File: src/rtl/jump_target_predictor_pkg.sv
// -----------------------------------------------------------------------------
// jtp_pkg
// Shared definitions for the jump target predictor:
//   - jump_type_e : encodings carried on i_type
//   - chkpt_t     : {tos, count} return-stack checkpoint for the default
//                   eight-entry stack (packed layout matches o_chkpt)
// -----------------------------------------------------------------------------
package jtp_pkg;

    typedef enum logic [2:0] {
        JAL  = 3'd1,
        BR   = 3'd2,
        JALR = 3'd3,
        CALL = 3'd4,
        RET  = 3'd5
    } jump_type_e;

    localparam int unsigned DEF_RAS_DEPTH = 8;
    localparam int unsigned DEF_PTR_W     = $clog2(DEF_RAS_DEPTH);

    // tos sits in the upper bits, count (0..depth) in the lower bits
    typedef struct packed {
        logic [DEF_PTR_W-1:0] tos;
        logic [DEF_PTR_W:0]   count;
    } chkpt_t;

endpackage

File: src/rtl/jump_target_predictor_if.sv
// -----------------------------------------------------------------------------
// jump_target_predictor_if
// Request / response / redirect / training bundle of the predictor.
//   slave  : predictor side (i_* in, o_* out)
//   master : fetch/backend side (i_* out, o_* in)
// -----------------------------------------------------------------------------
interface jump_target_predictor_if #(
    parameter int XLEN  = 32,
    parameter int CHK_W = 7
);
    logic             i_valid;
    logic [2:0]       i_type;
    logic [XLEN-1:0]  i_pc;
    logic [XLEN-1:0]  i_jaddr;
    logic [XLEN-1:0]  i_retAddr;
    logic             o_valid;
    logic [XLEN-1:0]  o_nextPc;
    logic             o_hit;
    logic [CHK_W-1:0] o_chkpt;
    logic             i_redirect;
    logic [XLEN-1:0]  i_redirectPc;
    logic [CHK_W-1:0] i_redirectChkpt;
    logic             i_updValid;
    logic [XLEN-1:0]  i_updPc;
    logic [XLEN-1:0]  i_updTarget;

    modport slave (
        input  i_valid, i_type, i_pc, i_jaddr, i_retAddr,
        input  i_redirect, i_redirectPc, i_redirectChkpt,
        input  i_updValid, i_updPc, i_updTarget,
        output o_valid, o_nextPc, o_hit, o_chkpt
    );

    modport master (
        output i_valid, i_type, i_pc, i_jaddr, i_retAddr,
        output i_redirect, i_redirectPc, i_redirectChkpt,
        output i_updValid, i_updPc, i_updTarget,
        input  o_valid, o_nextPc, o_hit, o_chkpt
    );
endinterface

File: src/rtl/jtp_ras.sv
// -----------------------------------------------------------------------------
// jtp_ras
// Circular return-address stack.
//   clk, rst          : clock, async active-low reset (clears tos/count)
//   i_push/i_pop      : push i_push_data / pop top (push wins if both)
//   i_restore         : load {tos,count} from i_restore_chkpt (highest priority)
//   o_top             : entry at tos
//   o_empty           : count == 0
//   o_chkpt           : current {tos, count}
// -----------------------------------------------------------------------------
module jtp_ras #(
    parameter int XLEN      = 32,
    parameter int RAS_DEPTH = 8,
    parameter int PTR_W     = $clog2(RAS_DEPTH),
    parameter int CHK_W     = 2*PTR_W+1
)(
    input  logic             clk,
    input  logic             rst,
    input  logic             i_push,
    input  logic             i_pop,
    input  logic             i_restore,
    input  logic [CHK_W-1:0] i_restore_chkpt,
    input  logic [XLEN-1:0]  i_push_data,
    output logic [XLEN-1:0]  o_top,
    output logic             o_empty,
    output logic [CHK_W-1:0] o_chkpt
);
    localparam logic [PTR_W:0] FULL = (PTR_W+1)'(RAS_DEPTH);

    logic [PTR_W-1:0] r_tos;
    logic [PTR_W:0]   r_count;
    logic [XLEN-1:0]  r_stack [RAS_DEPTH];
    logic [PTR_W-1:0] w_tos_inc;

    // power-of-two depth, so pointer arithmetic wraps for free
    assign w_tos_inc = r_tos + PTR_W'(1);

    // Stack pointer and occupancy; a full push overwrites the oldest slot
    always_ff @(posedge clk or negedge rst) begin
        if (!rst) begin
            r_tos   <= '0;
            r_count <= '0;
        end else if (i_restore) begin
            {r_tos, r_count} <= i_restore_chkpt;
        end else if (i_push) begin
            r_tos   <= w_tos_inc;
            r_count <= (r_count == FULL) ? FULL : r_count + (PTR_W+1)'(1);
        end else if (i_pop) begin
            r_tos   <= r_tos - PTR_W'(1);
            r_count <= r_count - (PTR_W+1)'(1);
        end else begin
            r_tos   <= r_tos;
            r_count <= r_count;
        end
    end

    // Entry storage; contents are not reset and not restored on redirect
    always_ff @(posedge clk) begin
        if (i_push && !i_restore) begin
            r_stack[w_tos_inc] <= i_push_data;
        end
    end

    assign o_top   = r_stack[r_tos];
    assign o_empty = (r_count == '0);
    assign o_chkpt = {r_tos, r_count};
endmodule

File: src/rtl/jump_target_predictor.sv
// -----------------------------------------------------------------------------
// jump_target_predictor
// One-cycle next-PC predictor for the first taken jump of a fetch block.
//   clk, rst : clock, async active-low reset
//   bus      : jump_target_predictor_if.slave
//              request  i_valid/i_type/i_pc/i_jaddr/i_retAddr
//              response o_valid/o_nextPc/o_hit/o_chkpt (all registered)
//              redirect i_redirect/i_redirectPc/i_redirectChkpt
//              training i_updValid/i_updPc/i_updTarget (JALR BTB)
// -----------------------------------------------------------------------------
module jump_target_predictor
    import jtp_pkg::*;
#(
    parameter int XLEN        = 32,
    parameter int RAS_DEPTH   = 8,
    parameter int BTB_ENTRIES = 8,
    parameter int TAG_BITS    = 8,
    parameter int CHK_W       = 2*$clog2(RAS_DEPTH)+1
)(
    input  logic clk,
    input  logic rst,
    jump_target_predictor_if.slave bus
);
    localparam int IDX_W = $clog2(BTB_ENTRIES);

    logic [BTB_ENTRIES-1:0] r_btb_valid;
    logic [TAG_BITS-1:0]    r_btb_tag    [BTB_ENTRIES];
    logic [XLEN-1:0]        r_btb_target [BTB_ENTRIES];

    logic                r_valid;
    logic [XLEN-1:0]     r_next_pc;
    logic                r_hit;
    logic [CHK_W-1:0]    r_chkpt;

    logic [IDX_W-1:0]    w_lk_idx, w_upd_idx;
    logic [TAG_BITS-1:0] w_lk_tag, w_upd_tag;
    logic                w_btb_hit;
    logic [XLEN-1:0]     w_pc_plus4;
    logic                w_accept;
    logic                w_push, w_pop, w_hit;
    logic [XLEN-1:0]     w_next_pc;
    logic [XLEN-1:0]     w_ras_top;
    logic                w_ras_empty;
    logic [CHK_W-1:0]    w_ras_chkpt;
    logic                w_unused_upd;

    assign w_lk_idx   = bus.i_pc[2 +: IDX_W];
    assign w_lk_tag   = bus.i_pc[2+IDX_W +: TAG_BITS];
    assign w_upd_idx  = bus.i_updPc[2 +: IDX_W];
    assign w_upd_tag  = bus.i_updPc[2+IDX_W +: TAG_BITS];
    assign w_pc_plus4 = bus.i_pc + XLEN'(3'd4);
    assign w_accept   = bus.i_valid & ~bus.i_redirect;
    // registered BTB read: a same-cycle write is seen only from the next cycle
    assign w_btb_hit  = r_btb_valid[w_lk_idx] && (r_btb_tag[w_lk_idx] == w_lk_tag);
    assign w_unused_upd = ^bus.i_updPc;

    jtp_ras #(
        .XLEN      (XLEN),
        .RAS_DEPTH (RAS_DEPTH),
        .CHK_W     (CHK_W)
    ) u_ras (
        .clk             (clk),
        .rst             (rst),
        .i_push          (w_push),
        .i_pop           (w_pop),
        .i_restore       (bus.i_redirect),
        .i_restore_chkpt (bus.i_redirectChkpt),
        .i_push_data     (bus.i_retAddr),
        .o_top           (w_ras_top),
        .o_empty         (w_ras_empty),
        .o_chkpt         (w_ras_chkpt)
    );

    // BTB valid bits, cleared by reset; training is independent of redirect
    always_ff @(posedge clk or negedge rst) begin
        if (!rst) begin
            r_btb_valid <= '0;
        end else if (bus.i_updValid) begin
            r_btb_valid[w_upd_idx] <= 1'b1;
        end else begin
            r_btb_valid <= r_btb_valid;
        end
    end

    // BTB tag/target payload
    always_ff @(posedge clk) begin
        if (bus.i_updValid) begin
            r_btb_tag[w_upd_idx]    <= w_upd_tag;
            r_btb_target[w_upd_idx] <= bus.i_updTarget;
        end
    end

    // Target selection and stack control for an accepted request
    always_comb begin
        w_push    = 1'b0;
        w_pop     = 1'b0;
        w_hit     = 1'b1;
        w_next_pc = bus.i_jaddr;
        if (w_accept) begin
            case (jump_type_e'(bus.i_type))
                CALL: begin
                    w_push = 1'b1;
                end
                RET: begin
                    if (!w_ras_empty) begin
                        w_next_pc = w_ras_top;
                        w_pop     = 1'b1;
                    end else begin
                        w_next_pc = w_pc_plus4;
                        w_hit     = 1'b0;
                    end
                end
                JALR: begin
                    if (w_btb_hit) begin
                        w_next_pc = r_btb_target[w_lk_idx];
                    end else begin
                        w_next_pc = w_pc_plus4;
                        w_hit     = 1'b0;
                    end
                end
                default: begin
                    w_next_pc = bus.i_jaddr;
                end
            endcase
        end else begin
            w_push = 1'b0;
            w_pop  = 1'b0;
        end
    end

    // Registered response; redirect overrides and drops the request
    always_ff @(posedge clk or negedge rst) begin
        if (!rst) begin
            r_valid   <= 1'b0;
            r_next_pc <= '0;
            r_hit     <= 1'b0;
            r_chkpt   <= '0;
        end else if (bus.i_redirect) begin
            r_valid   <= 1'b1;
            r_next_pc <= bus.i_redirectPc;
            r_hit     <= 1'b1;
            r_chkpt   <= bus.i_redirectChkpt;
        end else if (bus.i_valid) begin
            r_valid   <= 1'b1;
            r_next_pc <= w_next_pc;
            r_hit     <= w_hit;
            r_chkpt   <= w_ras_chkpt;
        end else begin
            r_valid   <= 1'b0;
            r_next_pc <= r_next_pc;
            r_hit     <= r_hit;
            r_chkpt   <= r_chkpt;
        end
    end

    assign bus.o_valid  = r_valid;
    assign bus.o_nextPc = r_next_pc;
    assign bus.o_hit    = r_hit;
    assign bus.o_chkpt  = r_chkpt;
endmodule

File: src/flat_wrapper.sv
// flat-port wrapper written by rule: the top's interface ports become plain ports
module jump_target_predictor_flat import jtp_pkg::*;
#(
    parameter int XLEN        = 32,
    parameter int RAS_DEPTH   = 8,
    parameter int BTB_ENTRIES = 8,
    parameter int TAG_BITS    = 8,
    parameter int CHK_W       = 2*$clog2(RAS_DEPTH)+1
)
  (clk, rst, bus_i_valid, bus_i_type, bus_i_pc, bus_i_jaddr, bus_i_retAddr, bus_i_redirect, bus_i_redirectPc, bus_i_redirectChkpt, bus_i_updValid, bus_i_updPc, bus_i_updTarget, bus_o_valid, bus_o_nextPc, bus_o_hit, bus_o_chkpt);
  jump_target_predictor_if #(.XLEN(XLEN), .CHK_W(CHK_W)) bus_i ();
  input  logic clk;
  input  logic rst;
  input wire logic [$bits(bus_i.i_valid)-1:0] bus_i_valid;
  input wire logic [$bits(bus_i.i_type)-1:0] bus_i_type;
  input wire logic [$bits(bus_i.i_pc)-1:0] bus_i_pc;
  input wire logic [$bits(bus_i.i_jaddr)-1:0] bus_i_jaddr;
  input wire logic [$bits(bus_i.i_retAddr)-1:0] bus_i_retAddr;
  input wire logic [$bits(bus_i.i_redirect)-1:0] bus_i_redirect;
  input wire logic [$bits(bus_i.i_redirectPc)-1:0] bus_i_redirectPc;
  input wire logic [$bits(bus_i.i_redirectChkpt)-1:0] bus_i_redirectChkpt;
  input wire logic [$bits(bus_i.i_updValid)-1:0] bus_i_updValid;
  input wire logic [$bits(bus_i.i_updPc)-1:0] bus_i_updPc;
  input wire logic [$bits(bus_i.i_updTarget)-1:0] bus_i_updTarget;
  output wire logic [$bits(bus_i.o_valid)-1:0] bus_o_valid;
  output wire logic [$bits(bus_i.o_nextPc)-1:0] bus_o_nextPc;
  output wire logic [$bits(bus_i.o_hit)-1:0] bus_o_hit;
  output wire logic [$bits(bus_i.o_chkpt)-1:0] bus_o_chkpt;
  assign bus_i.i_valid = bus_i_valid;
  assign bus_i.i_type = bus_i_type;
  assign bus_i.i_pc = bus_i_pc;
  assign bus_i.i_jaddr = bus_i_jaddr;
  assign bus_i.i_retAddr = bus_i_retAddr;
  assign bus_i.i_redirect = bus_i_redirect;
  assign bus_i.i_redirectPc = bus_i_redirectPc;
  assign bus_i.i_redirectChkpt = bus_i_redirectChkpt;
  assign bus_i.i_updValid = bus_i_updValid;
  assign bus_i.i_updPc = bus_i_updPc;
  assign bus_i.i_updTarget = bus_i_updTarget;
  assign bus_o_valid = bus_i.o_valid;
  assign bus_o_nextPc = bus_i.o_nextPc;
  assign bus_o_hit = bus_i.o_hit;
  assign bus_o_chkpt = bus_i.o_chkpt;
  jump_target_predictor #(.XLEN(XLEN), .RAS_DEPTH(RAS_DEPTH), .BTB_ENTRIES(BTB_ENTRIES), .TAG_BITS(TAG_BITS), .CHK_W(CHK_W)) u_core (.clk(clk), .rst(rst), .bus(bus_i));
endmodule
File: config.mk
export PLATFORM = asap7
export DESIGN_NAME = jump_target_predictor_flat
export DESIGN_NICKNAME = d
export VERILOG_FILES = /design/src/rtl/jump_target_predictor_pkg.sv /design/src/rtl/jump_target_predictor_if.sv /design/src/rtl/jtp_ras.sv /design/src/rtl/jump_target_predictor.sv /design/src/flat_wrapper.sv
export SDC_FILE = /design/constraint.sdc
export NUM_CORES = 1
export LEC_CHECK = 0
export BUFFER_PORTS_ARGS = -buffer_cell BUFx2_ASAP7_75t_R
export CELL_PAD_IN_SITES_DETAIL_PLACEMENT = 0
export CELL_PAD_IN_SITES_GLOBAL_PLACEMENT = 1
export CORE_ASPECT_RATIO = 2
export CORE_MARGIN = 1.5
export CORE_UTILIZATION = 50
export CORNER = TC
export CTS_BUF_LIST = BUFx8_ASAP7_75t_R
export CTS_CLUSTER_SIZE = 8
export DETAILED_ROUTE_END_ITERATION = 10
export PLACE_DENSITY_LB_ADDON = 0.2
export SYNTH_ARGS = -nofsm -noshare
export SYNTH_HDL_FRONTEND = slang
export SYNTH_HIERARCHICAL = 1
export SYNTH_MINIMUM_KEEP_SIZE = 0
export SYNTH_SLANG_ARGS = --single-unit
File: constraint.sdc
# times in ps, capacitances in fF
create_clock -name clk -period 525 [get_ports clk]
set_input_delay 105 -clock clk [delete_from_list [all_inputs] [get_ports clk]]
set_output_delay 105 -clock clk [all_outputs]
set_load 2 [all_outputs]
==> impl_metrics.csv, run 1 <==
group,metric,value,unit
outcome,status,"completed",
floorplanning,rows,156,
drt,drtAntennaViolNets,0,
final_layout,diodes,0,
synth,async_reset_ff_share,8.86,%
drt,wl_per_cell,2.92,microns
timing,hold_violations,0,
timing,slew_viol_final,0,
synth,postSynthCellCount,3524,
grt,use_m2,24.5,%
setup_path,worstPathRequired,609,ps
clock_tree,cts_setup_buffers,0,
drt,routed_wirelength,11.7,mm
grt,grt_max_degree,135,
synth,syn_avg_cell_area,0.128,sq um
final_layout,fin_cells,4020,
floorplanning,fp.dieH,45.4,microns
run,max_cap_violations,0,
synth,synth_seq_cells,632,
hold_path,min_path_type,"primary input to flip-flop",
grt,busiest_layer,"M3",
drt,vias,31636,
timing,tightest_slew,246,ps
power,vdd.ir_drop.worst,2730,uV
timing,fmax,2210,MHz
synth,yosysWarnings,34,
drt,vias_per_cell,7.87,
grt,gr-usage-m3,28.1,%
floorplanning,initial_core_util,50.5,%
clock_tree,numClockSinks,632,
floorplanning,io_pins,248,
timing,rsz0062_at_grt,"false",
synth,netlist-cell-type-count,44,
drt,drt-initial-drc-count,754,
drt,route.detailed.drc,0,
place,port_buffers,226,
setup_path,path_class,"primary input to flip-flop",
setup_path,cp-start-kind,"primary input",
timing,min_period,452,ps
synth,synth-main-ff-cell,"DFFHQNx1",
final_layout,layout-drive-gt1-share,25.5,%
synth,syn_area,450,sq um
place,dp_hpwl,7.78,mm
floorplanning,fp.dieW,24.2,microns
setup_path,cp_max_fo,22,
clock_tree,clk_pin_slew_worst_paths,15,ps
clock_tree,clk_path_buf_depth,3,
grt,grt_pass1_wl,17.1,mm
timing,finalHoldWorstSlack,36.1,ps
clock_tree,h-tree-depth,3,
final_layout,finalNetCount,3893,
place,dp.cells,3907,
clock_tree,cts_root_buf,"BUFx8",
final_layout,nFillCells,4670,
clock_tree,clkLatencyLatePin,96,ps
timing,slew-limit-headroom,23.1,%
place,globalplace.congestion,0.598,
grt,grtUsagem4,4.13,%
clock_tree,cts_hold_buf,0,
grt,globalRouteTotalUtil,12.4,%
grt,grt_overflow,0,
floorplanning,fp.coreArea,892,sq um
setup_path,critical_path_arrival,536,ps
synth,seq_area_frac_synth,42.0,%
clock_tree,cts_tree,"built",
final_layout,areaGrowthSynthToFinish,6.53,%
setup_path,crit_path_end_kind,"flip-flop",
power,pwr_density_cell,8480,mW/mm^2
clock_tree,numCtsBuffers,88,
timing,finalSetupViolations,0,
grt,grt_pass1_vias,29182,
floorplanning,die_area,0.00110,sq mm
timing,finClkSkew,7.08,ps
timing,finalCritPeriodShare,86.1,%
drt,drt-pass1-iter-count,4,
power,leakage,388,nW
clock_tree,cts_resized,0,
-- cells in the mapped netlist, drive strengths merged (2+ instances only) --
master     instances  area share, %
OR4                7           0.16
OR3               55            1.1
AND5              11           0.36
NAND2            277            5.4
AND3              34           0.66
AO221             34            1.1
AO31               2           0.10
AOI21              6           0.16
NAND3              3           0.11
XNOR2              8           0.29
NOR2             558             11
AO22               4           0.13
OA22              23           0.75
NOR3               6           0.21
AOI211             3           0.12
INV              280            2.7
DFFHQN           576             37
AND2              30           0.58
BUF              275            5.2
XOR2              19           0.68
OAI21             74            1.9
TIEHI              2          0.019
DFFASRHQN         56            4.7
AOI22              3          0.097
OA222              2          0.078
OA211            237            6.1
OAI22              3          0.097
OR2               73            1.4
AO21             687             13
OA21             146            3.3
AO32               2          0.052
AO33               5           0.16
AO211              3           0.16
AND4              18           0.41
-- cell families (layout without fill, tap and decap cells) --
group                  after synthesis  count (layout)  synth area share [%]
AO/OA/AOI/OAI                     1235            1235                  27.8
AND/OR/NAND/NOR                   1073            1073                  21.2
flip-flops                         632             632                  42.0
other                                2              56                0.0194
XOR/XNOR                            27              27                 0.965
buffers and inverters              555             685                  7.98
-- cell usage in the layout, fill, tap and decap left out, types with 7 or more instances in the layout --
master       synthesis  final
INVx1              275    293
BUFx3               38     34
OR3x1               55     55
AND4x1              18     18
BUFx2              199    224
NOR2x1             558    558
BUFx8                0     88
XOR2x2              18     18
DFFHQNx1           576    576
OR4x1                7      7
BUFx6f              29     30
NAND2x1            277    277
XNOR2x2              8      8
TIEHIx1              2     56
AO21x1             687    687
OA211x2            237    237
AND3x1              34     34
AND5x1               9      9
OA21x2             146    146
OA22x2              23     23
OR2x2               73     73
OAI21x1             74     74
AND2x2              30     30
AO221x1             34     34
DFFASRHQNx1         56     56
-- stage by stage --
stage               setup TNS (ps)  util, %  worst slack [ps]  total power, mW  instance area (sq um)
finish                           0     53.8              72.8             4.07                    479
global route                     0     53.8              85.2             4.18                    479
CTS                              0     53.7              98.6             4.07                    479
detailed placement           -1.18     51.9             -1.18             3.01                    462
global placement             -2.09     51.9             -2.09             2.99                    462
floorplan                        0        -               101             2.84                    452
-- cell type report --
cell class | instances | area, sq um | share of cell area [%]
Sequential cell | 632 | 189 | 39.5
Inverter | 280 | 12.4 | 2.58
Clock buffer | 88 | 15.4 | 3.21
Tap cell | 312 | 9.10 | 1.90
Multi-Input combinational cell | 2335 | 225 | 46.9
Tie cell | 56 | 2.45 | 0.511
Timing Repair Buffer | 293 | 24.7 | 5.16
Clock inverter | 24 | 1.33 | 0.277
-- critical path: stages --
cell,delay (ps)
BUFx2,45
INVx1,58
OA211x2,62
OR3x1,34
AND3x1,22
OR4x1,46
OR4x1,51
BUFx6f,28
OA211x2,42
OA21x2,25
-- registers in the layout (all words and copies together), names as in the netlist, 3 cells and up --
signal	cells
u_core/bus.o_nextPc	32
u_core/u_ras/r_count	4
u_core/r_btb_tag	64
u_core/bus.o_chkpt	7
u_core/r_btb_target	256
u_core/r_btb_valid	8
u_core/u_ras/r_tos	3
u_core/u_ras/r_stack	256
-- final timing paths --
| path | start | to | slack, ps | cells after the start |
|---|---|---|---|---|
| hold reg to reg | u_core/r_btb_valid[3]$_DFFE_PN0P_ | u_core/r_btb_valid[3]$_DFFE_PN0P_ | 60 | 1 |
| max in group asynchronous | rst | u_core/bus.o_nextPc[28]$_DFFE_PN0P_ | 347 | 2 |
| hold / removal | bus_i_redirectChkpt[3] | u_core/u_ras/r_count[3]$_DFFE_PN0P_ | 36 | 3 |
| min in group asynchronous | rst | u_core/r_btb_valid[1]$_DFFE_PN0P_ | 53 | 1 |
| setup / recovery | bus_i_pc[4] | u_core/bus.o_nextPc[14]$_DFFE_PN0P_ | 73 | 10 |
| setup reg to reg | u_core/u_ras/r_tos[1]$_DFFE_PN0P_ | u_core/bus.o_nextPc[17]$_DFFE_PN0P_ | 111 | 8 |
-- layer usage --
metal / vias to the layer above / wire length [microns] / share of wire (%)
M3: 1776 / 6270 / 53
M6: 0 / 6 / 0.051
M2: 17481 / 3900 / 33
M7: - / 0 / 0
M4: 283 / 1190 / 10
M1: 12092 / - / -
M5: 4 / 372 / 3.2
-- where the power goes --
group	leakage [nW]	switching, mW	internal (mW)
Sequential	139	0.187	1.80
Combinational	226	0.444	0.546
Clock	22.1	0.508	0.576
Total	388	1.14	2.93
Note: power is estimated with default switching activity, not from simulation.
==> run 2, diff against run 1 <==
--- a/config.mk
+++ b/config.mk
@@ -8,8 +8,8 @@
 export BUFFER_PORTS_ARGS = -buffer_cell BUFx2_ASAP7_75t_R
 export CELL_PAD_IN_SITES_DETAIL_PLACEMENT = 0
 export CELL_PAD_IN_SITES_GLOBAL_PLACEMENT = 1
-export CORE_ASPECT_RATIO = 2
-export CORE_MARGIN = 1.5
+export CORE_ASPECT_RATIO = 0.7
+export CORE_MARGIN = 1
 export CORE_UTILIZATION = 50
 export CORNER = TC
 export CTS_BUF_LIST = BUFx8_ASAP7_75t_R
==> impl_metrics.csv, run 2 (synthesized netlist as in run 1, its figures left out) <==
group,metric,value,unit
outcome,status,"completed",
grt,globalRouteTotalUtil,12.5,%
grt,grt_overflow,0,
timing,slew_viol_final,0,
setup_path,crit_path_end_kind,"flip-flop",
final_layout,diodes,0,
power,seqPwrFrac,49.0,%
drt,routed_wirelength,11.0,mm
final_layout,final_cell_mix,"687 x AO21x1, 576 x DFFHQNx1, 558 x NOR2x1",
timing,rsz0062_at_grt,"false",
power,sw_frac_of_total,27.6,%
setup_path,critical_path_arrival,524,ps
final_layout,areaGrowthSynthToFinish,6.15,%
clock_tree,numCtsBuffers,88,
final_layout,utilization,53.7,%
place,globalplace.congestion,0.570,
setup_path,cp-start-kind,"flip-flop",
timing,slew-limit-headroom,3.39,%
drt,drtAntennaViolNets,0,
timing,finClkSkew,7.29,ps
setup_path,crit_family,"compound AO/OA/AOI/OAI gates",
place,port_buffers,226,
clock_tree,cts_hold_buf,0,
timing,finalSetupViolations,0,
setup_path,worstPathRequired,600,ps
drt,route.detailed.drc,0,
floorplanning,die_area,0.00103,sq mm
setup_path,crit_slowest_cell,"DFFASRHQNx1",
timing,hold_violations,0,
grt,grt_pass1_vias,28178,
drt,vias,31878,
floorplanning,rows,92,
setup_path,slowest_delay,94,ps
clock_tree,h-tree-depth,3,
setup_path,crit_top_cell,"OA21x2",
floorplanning,fp.dieH,27.1,microns
floorplanning,fp.coreArea,889,sq um
clock_tree,clkLatencyLatePin,96,ps
timing,finalCritPeriodShare,85.5,%
floorplanning,fp.dieW,37.9,microns
clock_tree,clk_path_buf_depth,3,
clock_tree,cts_tree,"built",
power,leakage,389,nW
drt,drt-pass1-iter-count,4,
place,dp_hpwl,7.23,mm
grt,grt_pass1_wl,16.2,mm
clock_tree,numClockSinks,632,
power,pwr_density_cell,8490,mW/mm^2
place,pre_cts_slack,6.56,ps
timing,setup_tns,0,ps
clock_tree,cts_root_buf,"BUFx8",
setup_path,path_cells,"BUFx10, NAND2x1, OA211x2, OR3x1, OA21x2, AO221x1, AO21x1, OA21x2",
setup_path,path_class,"flip-flop to flip-flop",
clock_tree,cts_setup_buffers,0,
drt,drt-initial-drc-count,789,
timing,min_period,449,ps
drt,vias_per_cell,8.09,
timing,tightest_slew,309,ps
floorplanning,io_pins,248,
hold_path,min_path_type,"primary input to flip-flop",
grt,grt_max_degree,107,
setup_path,path_buf_inv,1,
power,power_frac_comb,24.2,%
final_layout,finalNetCount,3898,
final_layout,nFillCells,4553,
drt,wl_per_cell,2.79,microns
power,p_total,4.06,mW
clock_tree,cts_resized,0,
power,p_clk_share,26.8,%
power,p_int,2.94,mW
run,max_cap_violations,0,
setup_path,cp_max_fo,85,
timing,fmax,2230,MHz
timing,setup_slack,75.9,ps
power,p_sw,1.12,mW
power,vdd.ir_drop.worst,2260,uV
floorplanning,initial_core_util,50.6,%
final_layout,layout-drive-gt1-share,25.7,%
final_layout,final_common_cell,"AO21x1",
final_layout,reg.largest.list,"u_core/r_btb_target (256), u_core/u_ras/r_stack (256), u_core/r_btb_tag (64)",
clock_tree,clk_pin_slew_worst_paths,16,ps
-- run 2: changes by cell type in the layout (fill, tap and decap cells not counted) --
cell / previous run / this run
BUFx3: 34 / 35
BUFx6f: 30 / 34
INVx1: 293 / 287
BUFx8: 88 / 90
INVx3: 6 / 5
-- run 2: path summary, 6_finish.rpt --
kind                                              startpoint                             endpoint  slack, ps  cells past startpoint
max                        u_core/u_ras/r_tos[1]$_DFFE_PN0P_   u_core/bus.o_nextPc[9]$_DFFE_PN0P_         76                      8
min                                   bus_i_redirectChkpt[2]  u_core/u_ras/r_count[2]$_DFFE_PN0P_         37                      3
max reg2reg                u_core/u_ras/r_tos[1]$_DFFE_PN0P_   u_core/bus.o_nextPc[9]$_DFFE_PN0P_         76                      8
min reg2reg                u_core/r_btb_valid[3]$_DFFE_PN0P_    u_core/r_btb_valid[3]$_DFFE_PN0P_         59                      1
max in group asynchronous                                rst  u_core/u_ras/r_count[3]$_DFFE_PN0P_        407                      1
min in group asynchronous                                rst   u_core/bus.o_nextPc[2]$_DFFE_PN0P_         59                      1
-- run 2: stage by stage --
step | instance area [sq um] | instances | hold WS (ps)
after floorplan | 452 | 3578 | 56.2
after global placement | 461 | 3832 | 58.3
after detailed placement | 461 | 3832 | 58.5
after CTS | 478 | 3939 | 28.4
after global routing | 478 | 3939 | 27.4
final | 478 | 3939 | 36.8
-- run 2: final cells by class --
type | instances | area, sq um | share of cell area, %
clock buffers | 90 | 15.7 | 3.30
clock inverters | 17 | 0.991 | 0.208
inverters | 280 | 12.4 | 2.59
multi-input cells | 2335 | 225 | 47.1
flip-flops and latches | 632 | 189 | 39.6
well taps | 231 | 6.74 | 1.41
tie cells | 56 | 2.45 | 0.513
repair buffers | 298 | 25.4 | 5.32
-- run 2: power groups by stage --
stage	logic, mW	clock network, mW	registers [mW]
finish	0.982	1.08	1.99
global route	1.03	1.15	2.00
CTS	0.979	1.09	1.99
detailed placement	0.974	0	2.02
global placement	0.963	0	2.02
floorplan	0.837	0	2.01
-- run 2: layer usage --
metal	global-route usage [%]	wire, microns	up-vias
M4	3.79	1300	269
M3	22.1	4600	2043
M6	0	0	0
M1	-	-	12097
M2	33.2	4720	17467
M7	0	0	-
M5	2.75	362	2
-- run 2: worst reg2reg max path: stages, from the launching register on --
cell         delay [ps]
DFFASRHQNx1          94
BUFx10               59
NAND2x1             101
OA211x2              34
OR3x1                19
OA21x2               23
AO221x1              41
AO21x1               32
OA21x2               27
==> run 3, diff against run 2 <==
--- a/config.mk
+++ b/config.mk
@@ -12,9 +12,10 @@
 export CORE_MARGIN = 1
 export CORE_UTILIZATION = 50
 export CORNER = TC
-export CTS_BUF_LIST = BUFx8_ASAP7_75t_R
+export CTS_BUF_LIST = BUFx4_ASAP7_75t_R BUFx8_ASAP7_75t_R
 export CTS_CLUSTER_SIZE = 8
 export DETAILED_ROUTE_END_ITERATION = 10
+export GPL_TIMING_DRIVEN = 0
 export PLACE_DENSITY_LB_ADDON = 0.2
 export SYNTH_ARGS = -nofsm -noshare
 export SYNTH_HDL_FRONTEND = slang
==> impl_metrics.csv, run 3 (synthesized netlist as in run 1, its figures left out) <==
group,metric,value,unit
outcome,status,"completed",
drt,vias_per_cell,8.27,
place,dp_hpwl,9.56,mm
setup_path,cp_max_fo,10,
grt,grt_pass1_vias,28376,
timing,tightest_slew,275,ps
clock_tree,clk_pin_slew_worst_paths,15,ps
final_layout,diodes,0,
final_layout,layout-drive-gt1-share,29.8,%
setup_path,worstPathRequired,600,ps
timing,slew-limit-headroom,14.2,%
setup_path,regToRegStartpoint,"u_core/u_ras/r_count[1]$_DFFE_PN0P_",
power,vdd.ir_drop.worst,2710,uV
run,max_cap_violations,0,
drt,route.detailed.drc,0,
setup_path,critical_path_arrival,516,ps
floorplanning,die_area,0.00103,sq mm
timing,finalCritPeriodShare,83.9,%
grt,globalRouteTotalUtil,14.7,%
timing,finClkSkew,5.89,ps
final_layout,finalNetCount,4100,
clock_tree,h-tree-depth,3,
clock_tree,cts_root_buf,"BUFx8",
hold_path,min_path_type,"primary input to flip-flop",
setup_path,reg2regPathDepth,9,
setup_path,crit_start,"bus_i_pc[2]",
drt,drtAntennaViolNets,0,
floorplanning,fp.coreArea,889,sq um
place,port_buffers,225,
floorplanning,rows,92,
drt,drt-initial-drc-count,951,
clock_tree,numClockSinks,632,
grt,use_m2,40.9,%
clock_tree,cts_setup_buffers,0,
final_layout,reg.largest.list,"u_core/r_btb_target (256), u_core/u_ras/r_stack (256), u_core/r_btb_tag (64)",
timing,slew_viol_final,0,
grt,grtUsagem4,6.23,%
timing,hold_violations,0,
final_layout,final_common_cell,"AO21x1",
grt,grt_overflow,0,
final_layout,areaGrowthSynthToFinish,9.51,%
floorplanning,io_pins,248,
timing,min_period,441,ps
grt,grt_max_degree,57,
setup_path,crit_path_end_kind,"flip-flop",
clock_tree,cts_hold_buf,0,
timing,setup_tns,0,ps
setup_path,slowest_delay,59,ps
power,pwr_density_cell,8390,mW/mm^2
final_layout,final_cell_mix,"687 x AO21x1, 576 x DFFHQNx1, 558 x NOR2x1",
drt,routed_wirelength,12.9,mm
grt,busiest_layer,"M2",
power,leakage,410,nW
clock_tree,clkLatencyLatePin,96,ps
floorplanning,fp.dieW,37.9,microns
setup_path,r2r-end,"u_core/u_ras/r_tos[0]$_DFFE_PN0P_",
setup_path,cp-start-kind,"primary input",
grt,gr-usage-m3,23.5,%
timing,finalSetupViolations,0,
setup_path,path_cells,"BUFx2, BUFx12f, INVx3, BUFx3, NAND2x1, AO33x2, OAI21x1, AND4x1, AND5x1, BUFx2, AO21x1, OA21x2",
timing,rsz0062_at_grt,"false",
drt,wl_per_cell,3.13,microns
drt,drt-pass1-iter-count,4,
floorplanning,initial_core_util,50.6,%
setup_path,crit_top_cell,"BUFx2",
setup_path,crit_path_end,"u_core/bus.o_nextPc[9]$_DFFE_PN0P_",
setup_path,path_class,"primary input to flip-flop",
clock_tree,numCtsBuffers,88,
drt,vias,34250,
timing,finalHoldWorstSlack,37.2,ps
final_layout,fin_cells,4140,
floorplanning,fp.dieH,27.1,microns
place,globalplace.congestion,0.602,
place,dp.cells,4034,
setup_path,crit_slowest_cell,"AND5x1",
clock_tree,clk_path_buf_depth,3,
grt,grt_pass1_wl,18.2,mm
clock_tree,cts_resized,0,
setup_path,r2r_slack,125,ps
hold_path,hold-path-cell-count,3,
timing,fmax,2270,MHz
clock_tree,cts_tree,"built",
## run 3: changes by cell type in the layout (fill, tap and decap cells not counted), sizes merged
cell and delta:
BUF +215, INV -14
## run 3: power breakdown
part | switching, mW | leakage, nW | internal, mW
combinational | 0.456 | 248 | 0.562
sequential | 0.183 | 139 | 1.80
clock | 0.509 | 23.3 | 0.623
total | 1.15 | 410 | 2.99
## run 3: final cells by class
type / count / area [sq um]
clock inverters: 3 / 0.233
flip-flops and latches: 632 / 189
inverters: 280 / 12.4
plain buffers: 275 / 23.5
clock buffers: 103 / 17.1
tie cells: 56 / 2.45
well taps: 231 / 6.74
multi-input cells: 2335 / 225
repair buffers: 225 / 16.4
fillers: 5020 / 396
## run 3: worst min path at each step
stage,end,slack [ps],start
final,u_core/u_ras/r_count[2]$_DFFE_PN0P_,37,bus_i_redirectChkpt[2]
after floorplan,u_core/r_btb_valid[3]$_DFFE_PN0P_,56,u_core/r_btb_valid[3]$_DFFE_PN0P_
after CTS,u_core/u_ras/r_count[2]$_DFFE_PN0P_,29,bus_i_redirectChkpt[2]
after global routing,u_core/bus.o_chkpt[0]$_DFFE_PN0P_,28,bus_i_redirectChkpt[0]
after global placement,u_core/r_btb_valid[3]$_DFFE_PN0P_,58,u_core/r_btb_valid[3]$_DFFE_PN0P_
after detailed placement,u_core/r_btb_valid[3]$_DFFE_PN0P_,59,u_core/r_btb_valid[3]$_DFFE_PN0P_
## run 3: worst max-delay path: cells and delay by family
family / cells / cell delay (ps)
compound gates: 4 / 136
buf+inv: 5 / 152
simple gates: 3 / 102
## run 3: routing by layer
layer,up-vias,wire (microns)
M1,12500,-
M2,18683,5530
M3,2792,4960
M4,265,2120
M5,8,323
M6,2,3
M7,-,1
## run 3: per-stage QoR
| step | utilization [%] | total power, mW | cell area [sq um] | setup slack, ps |
|---|---|---|---|---|
| 3_3_place_gp | 53.5 | 3.03 | 476 | 0.240 |
| 4_1_cts | 55.4 | 4.13 | 493 | 100 |
| 6_report | 55.4 | 4.14 | 493 | 84.3 |
| 2_1_floorplan | - | 2.84 | 452 | 101 |
| 5_1_grt | 55.4 | 4.25 | 493 | 83.6 |
| 3_5_place_dp | 53.5 | 3.03 | 476 | -0.388 |
